File: src/rtl/pipe_pkg.sv
// Shared types and default constants for the elastic pipeline-stage register.
package pipe_pkg;

    typedef enum logic [1:0] {
        EMPTY = 2'd0,
        ONE   = 2'd1,
        TWO   = 2'd2
    } state_e;

    localparam logic [15:0] NOP_INSTR_DEF = 16'hB000;
    localparam logic [15:0] BUBBLE_PC_DEF = 16'h0000;

    function automatic logic [1:0] state_occupancy(input state_e s);
        case (s)
            ONE:     state_occupancy = 2'd1;
            TWO:     state_occupancy = 2'd2;
            default: state_occupancy = 2'd0;
        endcase
    endfunction

endpackage

File: src/rtl/pipe_entry_reg.sv
// One instruction+PC holding register with load enable and synchronous clear-to-bubble.
module pipe_entry_reg
    import pipe_pkg::*;
#(
    parameter int                 INSTR_W   = 16,
    parameter int                 PC_W      = 16,
    parameter logic [INSTR_W-1:0] NOP_INSTR = INSTR_W'(NOP_INSTR_DEF),
    parameter logic [PC_W-1:0]    BUBBLE_PC = PC_W'(BUBBLE_PC_DEF)
) (
    input  logic               clk,
    input  logic               rst_n,
    input  logic               load,
    input  logic               clear,
    input  logic [INSTR_W-1:0] d_instr,
    input  logic [PC_W-1:0]    d_pc,
    output logic [INSTR_W-1:0] q_instr,
    output logic [PC_W-1:0]    q_pc
);

    logic [INSTR_W-1:0] instr_q, instr_d;
    logic [PC_W-1:0]    pc_q, pc_d;

    // Clear wins over load so a flush always leaves a bubble behind.
    always_comb begin
        instr_d = instr_q;
        pc_d    = pc_q;
        if (clear) begin
            instr_d = NOP_INSTR;
            pc_d    = BUBBLE_PC;
        end else if (load) begin
            instr_d = d_instr;
            pc_d    = d_pc;
        end
    end

    always_ff @(posedge clk or negedge rst_n) begin
        if (!rst_n) begin
            instr_q <= NOP_INSTR;
            pc_q    <= BUBBLE_PC;
        end else begin
            instr_q <= instr_d;
            pc_q    <= pc_d;
        end
    end

    assign q_instr = instr_q;
    assign q_pc    = pc_q;

endmodule

File: src/rtl/pipe_stage_skid.sv
// Elastic valid/ready pipeline stage with a 2-entry skid buffer; in_ready depends only on state.
module pipe_stage_skid
    import pipe_pkg::*;
#(
    parameter int                 INSTR_W   = 16,
    parameter int                 PC_W      = 16,
    parameter logic [INSTR_W-1:0] NOP_INSTR = INSTR_W'(NOP_INSTR_DEF),
    parameter logic [PC_W-1:0]    BUBBLE_PC = PC_W'(BUBBLE_PC_DEF)
) (
    input  logic               clk,
    input  logic               rst_n,
    input  logic               flush,
    input  logic               in_valid,
    output logic               in_ready,
    input  logic [INSTR_W-1:0] in_instr,
    input  logic [PC_W-1:0]    in_pc,
    output logic               out_valid,
    input  logic               out_ready,
    output logic [INSTR_W-1:0] out_instr,
    output logic [PC_W-1:0]    out_pc,
    output logic [1:0]         occupancy
);

    state_e state_q, state_d;

    logic               in_fire, out_fire;
    logic               head_load, head_clear, head_from_skid;
    logic               skid_load, skid_clear;
    logic [INSTR_W-1:0] head_d_instr, skid_instr;
    logic [PC_W-1:0]    head_d_pc, skid_pc;

    always_ff @(posedge clk or negedge rst_n) begin
        if (!rst_n) begin
            state_q <= EMPTY;
        end else begin
            state_q <= state_d;
        end
    end

    assign in_fire  = in_valid & in_ready;
    assign out_fire = out_valid & out_ready;

    always_comb begin
        state_d        = state_q;
        head_load      = 1'b0;
        head_clear     = 1'b0;
        head_from_skid = 1'b0;
        skid_load      = 1'b0;
        skid_clear     = 1'b0;
        if (flush) begin
            state_d    = EMPTY;
            head_clear = 1'b1;
            skid_clear = 1'b1;
        end else begin
            unique case (state_q)
                EMPTY: begin
                    if (in_fire) begin
                        state_d   = ONE;
                        head_load = 1'b1;
                    end
                end
                ONE: begin
                    if (in_fire && out_fire) begin
                        head_load = 1'b1;
                    end else if (in_fire) begin
                        state_d   = TWO;
                        skid_load = 1'b1;
                    end else if (out_fire) begin
                        state_d    = EMPTY;
                        head_clear = 1'b1;
                    end
                end
                TWO: begin
                    // Draining the head promotes the skid entry; the input is blocked here.
                    if (out_fire) begin
                        state_d        = ONE;
                        head_load      = 1'b1;
                        head_from_skid = 1'b1;
                        skid_clear     = 1'b1;
                    end
                end
                default: begin
                    state_d    = EMPTY;
                    head_clear = 1'b1;
                    skid_clear = 1'b1;
                end
            endcase
        end
    end

    always_comb begin
        in_ready  = 1'b1;
        out_valid = 1'b0;
        occupancy = state_occupancy(state_q);
        unique case (state_q)
            ONE: begin
                out_valid = 1'b1;
            end
            TWO: begin
                out_valid = 1'b1;
                in_ready  = 1'b0;
            end
            default: begin
                out_valid = 1'b0;
                in_ready  = 1'b1;
            end
        endcase
    end

    assign head_d_instr = head_from_skid ? skid_instr : in_instr;
    assign head_d_pc    = head_from_skid ? skid_pc    : in_pc;

    pipe_entry_reg #(
        .INSTR_W   (INSTR_W),
        .PC_W      (PC_W),
        .NOP_INSTR (NOP_INSTR),
        .BUBBLE_PC (BUBBLE_PC)
    ) u_head (
        .clk     (clk),
        .rst_n   (rst_n),
        .load    (head_load),
        .clear   (head_clear),
        .d_instr (head_d_instr),
        .d_pc    (head_d_pc),
        .q_instr (out_instr),
        .q_pc    (out_pc)
    );

    pipe_entry_reg #(
        .INSTR_W   (INSTR_W),
        .PC_W      (PC_W),
        .NOP_INSTR (NOP_INSTR),
        .BUBBLE_PC (BUBBLE_PC)
    ) u_skid (
        .clk     (clk),
        .rst_n   (rst_n),
        .load    (skid_load),
        .clear   (skid_clear),
        .d_instr (in_instr),
        .d_pc    (in_pc),
        .q_instr (skid_instr),
        .q_pc    (skid_pc)
    );

endmodule

File: config.mk
export PLATFORM = ihp-sg13g2
export DESIGN_NAME = pipe_stage_skid
export DESIGN_NICKNAME = d
export VERILOG_FILES = /design/src/rtl/pipe_pkg.sv /design/src/rtl/pipe_entry_reg.sv /design/src/rtl/pipe_stage_skid.sv
export SDC_FILE = /design/constraint.sdc
export NUM_CORES = 1
export LEC_CHECK = 0
export BUFFER_PORTS_ARGS = -buffer_cell sg13g2_buf_4
export CAP_MARGIN = 10
export CORE_AREA = 22 22 144 123
export CTS_BUF_LIST = sg13g2_buf_4 sg13g2_buf_8
export CTS_CLUSTER_SIZE = 5
export DETAILED_ROUTE_END_ITERATION = 16
export DIE_AREA = 0 0 166 145
export MAX_ROUTING_LAYER = Metal4
export PLACE_DENSITY = 0.85
export RECOVER_POWER = 50
export SLEW_MARGIN = 10
export SYNTH_ARGS = -nofsm -noshare
export SYNTH_HDL_FRONTEND = slang
export SYNTH_HIERARCHICAL = 1
export SYNTH_SLANG_ARGS = --single-unit
File: constraint.sdc
create_clock -name clk -period 1.5 [get_ports clk]
set_clock_uncertainty 0.15 [all_clocks]
set_input_delay 0.225 -clock clk [delete_from_list [all_inputs] [get_ports clk]]
set_output_delay 0.225 -clock clk [all_outputs]
set_load 0.02 [all_outputs]
# == Yosys cells after proc, flatten, opt, wreduce, memory -nomap -nowiden ==
# Cells that the tools add are included.
# classes
n_reduce_logical,8
n_mux,36
n_bitwise,2
eq_ne,6
# op_table
cell,count
16-bit 2-to-1 mux,10
1-bit 2-to-1 mux,15
2-bit 2-to-1 mux,6
"3-bit inequality test, second input constant",3
2-bit one-hot mux with 3 select lines,1
2-bit OR reduction,3
"4-bit inequality test, second input constant",1
1-bit one-hot mux with 2 select lines,2
2-bit one-hot mux with 2 select lines,1
4-bit AND reduction,1
2-bit nonzero test,2
1-bit one-hot mux with 3 select lines,1
1-bit AND,2
"2-bit by 1-bit equality test with 1-bit output, second input constant",1
"2-bit equality test, second input constant",1
2-bit logical NOT,1
1-bit logical AND,1
# word_totals
ff_bits,66
elab_cells,57
in_bits,37
output_inout_bits,36

# == Logic depth before layout (Yosys ltp) ==
# depth
depth_word,10
depth_mapped,7
ltp_nobuf,5

# == Hierarchy ==
# The synthesis kept the hierarchy.
# by_module_without_submodules
mod,seq_area_each_um2,n_inst,cells_per_inst,area_per_inst_um2
pipe_entry_reg,1567.6,2,142,2859.5
pipe_stage_skid,98.0,1,61,970.7

# == Worst setup path before layout ==
# No wires, ideal clock.
# synth_path
kind,reg2reg
from,register state_q[1]
to,"register u_head.instr_q[12], in the netlist u_head/q_instr[12]"
n_path_buf,1
setup_time_ps,125
t_required_ps,1225
stages_incl_launch_ff,7
period_less_slack_ps,1317
arrival_ps,1042
slack_ps,183
path_cell_list,dfrbpq_1 -> nand2b_2 -> nor3_2 -> buf_8 -> mux2_1 -> and2_1 -> nor3_2
# synth_between
word_cells_on_any_way,25
cone_classes,eq/ne: 2; mux: 16; bitwise: 2; reduce/logical: 5
# synth_rtl
item,line_no,text
"start, declared",pipe_stage_skid.sv:24,"state_e state_q, state_d;"
"start signal, assigned",pipe_stage_skid.sv:36,state_q <= state_d;
2-bit equality test *,pipe_stage_skid.sv:95,unique case (state_q)
1-bit 2-to-1 mux *,pipe_stage_skid.sv:95,
named net in_ready,pipe_stage_skid.sv:14,"output logic in_ready,"
1-bit AND *,pipe_stage_skid.sv:40,assign in_fire = in_valid & in_ready;
1-bit 2-to-1 mux / 1-bit logical AND (equally long branches),"pipe_stage_skid.sv:65, pipe_stage_skid.sv:63",
1-bit 2-to-1 mux,pipe_stage_skid.sv:63,if (in_fire && out_fire) begin
1-bit one-hot mux with 2 select lines / 1-bit one-hot mux with 3 select lines (equally long branches),pipe_stage_skid.sv:55,unique case (state_q)
1-bit 2-to-1 mux,pipe_stage_skid.sv:50,if (flush) begin
16-bit 2-to-1 mux / 2-bit nonzero test (equally long branches),n/a,
"end signal, assigned",pipe_entry_reg.sv:41,instr_q <= instr_d;
"end, declared",pipe_entry_reg.sv:20,"logic [INSTR_W-1:0] instr_q, instr_d;"
# Mark *: on every way through the listed nets, which the timed path passes. The rest lies on a longest branch. The select of a mux whose other input is x is not followed.
# A chain may end at the register's enable or synchronous reset.

# == Worst setup path in the final report ==
# layout_path
from,input in_valid
to,"register u_head.instr_q[2], in the netlist u_head/q_instr[2]"
# layout_between
elab_chain_cells,6
word_cells_on_any_way,12
cone_classes,mux: 9; bitwise: 1; reduce/logical: 2
# layout_rtl
item,line_no,text
"start, declared",pipe_stage_skid.sv:13,"input logic in_valid,"
1-bit AND *,pipe_stage_skid.sv:40,
1-bit logical AND,pipe_stage_skid.sv:63,
1-bit 2-to-1 mux,pipe_stage_skid.sv:63,
1-bit one-hot mux with 3 select lines *,pipe_stage_skid.sv:55,
1-bit 2-to-1 mux *,pipe_stage_skid.sv:50,
named net head_load,pipe_stage_skid.sv:27,"logic head_load, head_clear, head_from_skid;"
2-bit nonzero test (no line) *,n/a,
# Mark *: on every way through the listed nets, which the timed path passes. The rest lies on a longest branch.

==> impl_metrics.yaml <==
status:
  outcome: "complete, but fails checks"
  failed_checks: "fanout limit"
cells_and_area:
  n_fill_cell: 540
  layout-drive-gt1-share_pct: 25.72
  fin_nets: 546
  multiInputGateArea_um2: 2742
  seq_area_um2: 3233
  syn_to_final_growth_pct: 25.25
  num_antenna_cells: 0
  final_common_cell: "buf_1"
  layout_common_cells: "buf_1 (79), dfrbpq_1 (66), nand2b_1 (61)"
  stdcell_area_um2: 8379
timing:
  worst_pin_slew_ps: 301.4
  setup_viol: 0
  holdWs_ps: 60.43
  fmax_mhz: 707.9
  finalMaxSlewViolations: 0
  period_minus_slack_ps: 1413
  drv_fanout: 1
  relSlewSlack_pct: 87.98
  fin_crit_sh_pct: 94.17
  finalHoldViolCount: 0
  rsz0062_at_grt: "false"
  finalSetupTns_ps: 0
worst_setup_path:
  rr_worst_depth: 7
  r2r-end: "u_head/q_instr[2]"
  endpoint: "u_head/q_instr[2]"
  arrival_ps: 1470
  path_delay_family: "buffers and inverters"
  endpoint_kind: "flop"
  path_buf_inv: 4
  cp_max_fo: 8
  required_ps: 1550
  setup.worst_path.start: "in_valid"
  crit_top_cell: "a21oi_2"
  worstSetupPathType: "in2reg"
  max_stage_delay_ps: 360
  reg2reg_from: "state_q[1]"
  crit_chain: "dlygate4sd3_1 > buf_4 > nor2b_1 > nand2b_1 > a21oi_2 > buf_2 > buf_1 > nand2_1 > a21oi_2"
  critPathSlowestCell: "dlygate4sd3_1"
  reg2reg_slack_ps: 120
  cp-start-kind: "input pin"
  path_depth: 9
yosys:
  synth_top_area_share_pct: 48.33
  synth_cells: 345
  syn-num-nets: 382
  syn_area_um2: 6690
  synth-seq-cells: 66
  yosysTopAreaCell: "dfrbpq_1"
  synth.distinct_cells: 20
  avgSynthCellArea_um2: 19.39
  synth_seq_area_share_pct: 48.33
  synthTopCellsByArea: "dfrbpq_1 (48%), a21oi_2 (11%), nand2b_1 (8.3%), mux2_1 (8.1%), nand2_1 (6.5%)"
  yosysWarnings: 5
clock_network:
  cts-htree-levels: 4
  clk_pin_slew_ps: 30
  cts.path.max_buffers: 2
  cts_root_buf: "buf_4"
  cts_sinks: 66
  cts_tree: "built"
  cts_buffers: 17
  insertion_delay_ps: 330
power:
  irDropWorstVdd_mv: 9.098
  power.total_uw: 4223
  p_leak_uw: 0.2914
  power_density_nw_per_um2: 504.0
drt:
  vias: 2834
  drtIter0Drc: 146
  antenna_left: 0
  avgRoutedWirePerCell_um: 23.20
  first_pass_iters: 4
  route.detailed.drc: 0
  viasPerCell: 5.440
  finalWirelength_um: 12090
grt:
  grt_usage_pct: 9.742
  grt_pass1_vias: 3062
  antenna_found_initial: 0
  grt-ovfl-total: 0
  grt_max_degree: 17
  grt_pass1_wl_um: 19440
die:
  start_util_pct: 55.83
  placementRows: 26
  die_h_um: 145
  dieArea_um2: 24070
  ios: 73
  die_width_um: 166
  num_tap_cells: 0
  core_um2: 11980
flow_run:
  maxCapViolations: 0
placement:
  place_hpwl_um: 9170
  place_area_um2: 7555
  gp_congestion: 0.6434
  port_buffers: 72
min_path:
  hp-class: "in2reg"
  hold_depth: 4
-- cell families after synthesis --
group,share of synthesized area (%)
flops,48.33
compound gates,12.77
mux,8.733
simple gates,19.34
buf+inv,10.82
-- worst min-delay path by stage --
| stage | start | slack [ps] | end |
|---|---|---|---|
| finish | out_ready | 60 | state_q[0] |
| floorplan | flush | 130 | state_q[0] |
| detailed placement | u_skid/q_pc[4] | 150 | u_skid/q_pc[4] |
| global route | out_ready | 70 | state_q[0] |
| global placement | u_skid/q_pc[15] | 140 | u_skid/q_pc[15] |
| CTS | out_ready | 40 | state_q[0] |
-- stage by stage --
step                utilization, %  std cells  setup WS, ps
global placement             63.05        454         127.8
global route                 69.93        521         27.78
CTS                          71.87        521         64.93
detailed placement           63.05        454         99.03
finish                       69.93        521         87.46
floorplan                        -        345         183.0
-- flip-flops by register name, summed over array words and instances (netlist names) --
name            flops
u_skid/q_pc        16
u_head/q_pc        16
u_skid/q_instr     16
u_head/q_instr     16
state_q             2
-- synth_stat cells --
library cell / n
o21ai_1: 2
mux2_1: 30
a22oi_1: 1
inv_1: 8
nor2b_1: 5
dfrbpq_1: 66
nor3_2: 7
a21oi_2: 50
buf_4: 6
mux2_2: 2
or2_1: 2
and2_1: 6
nand2b_2: 1
buf_2: 2
a21oi_1: 11
nand2_1: 60
buf_16: 8
nand2b_1: 61
nor2_1: 8
buf_8: 9
-- area by class of cell --
cell class	count	area share [%]
flip-flops and latches	66	38.59
multi-input cells	246	32.72
repair buffers	170	22.59
clock buffers	17	4.677
clock inverters	14	0.9095
inverters	8	0.5197
-- power breakdown --
part | internal [µW] | switching [µW]
Clock | 830 | 514
Sequential | 2450 | 21.0
Combinational | 215 | 192
-- timing repair --
item	CTS	global route
endpoints found under the hold margin	35	0
setup buffers	0	0
resized for setup	0	5
setup endpoints to repair	0	17
hold buffers	36	0
-- tightest hold or removal path, delay by kind of cell --
kind                   cells  cell delay [ps]
AOI/OAI and AO/OA          2              150
buffers and inverters      1               80
and+or+nand+nor            1               50
-- per-layer routing --
| metal | GRT usage (%) | routed length, µm | vias up | share of wire, % |
|---|---|---|---|---|
| Metal4 | 0 | 117 | 0 | 0.97 |
| Metal1 | - | - | 1526 | - |
| Metal2 | 18.01 | 6752 | 1280 | 56 |
| Metal5 | - | 0 | - | 0 |
| Metal3 | 10.86 | 5219 | 28 | 43 |
No activity file was read; power rests on OpenSTA's default activity.
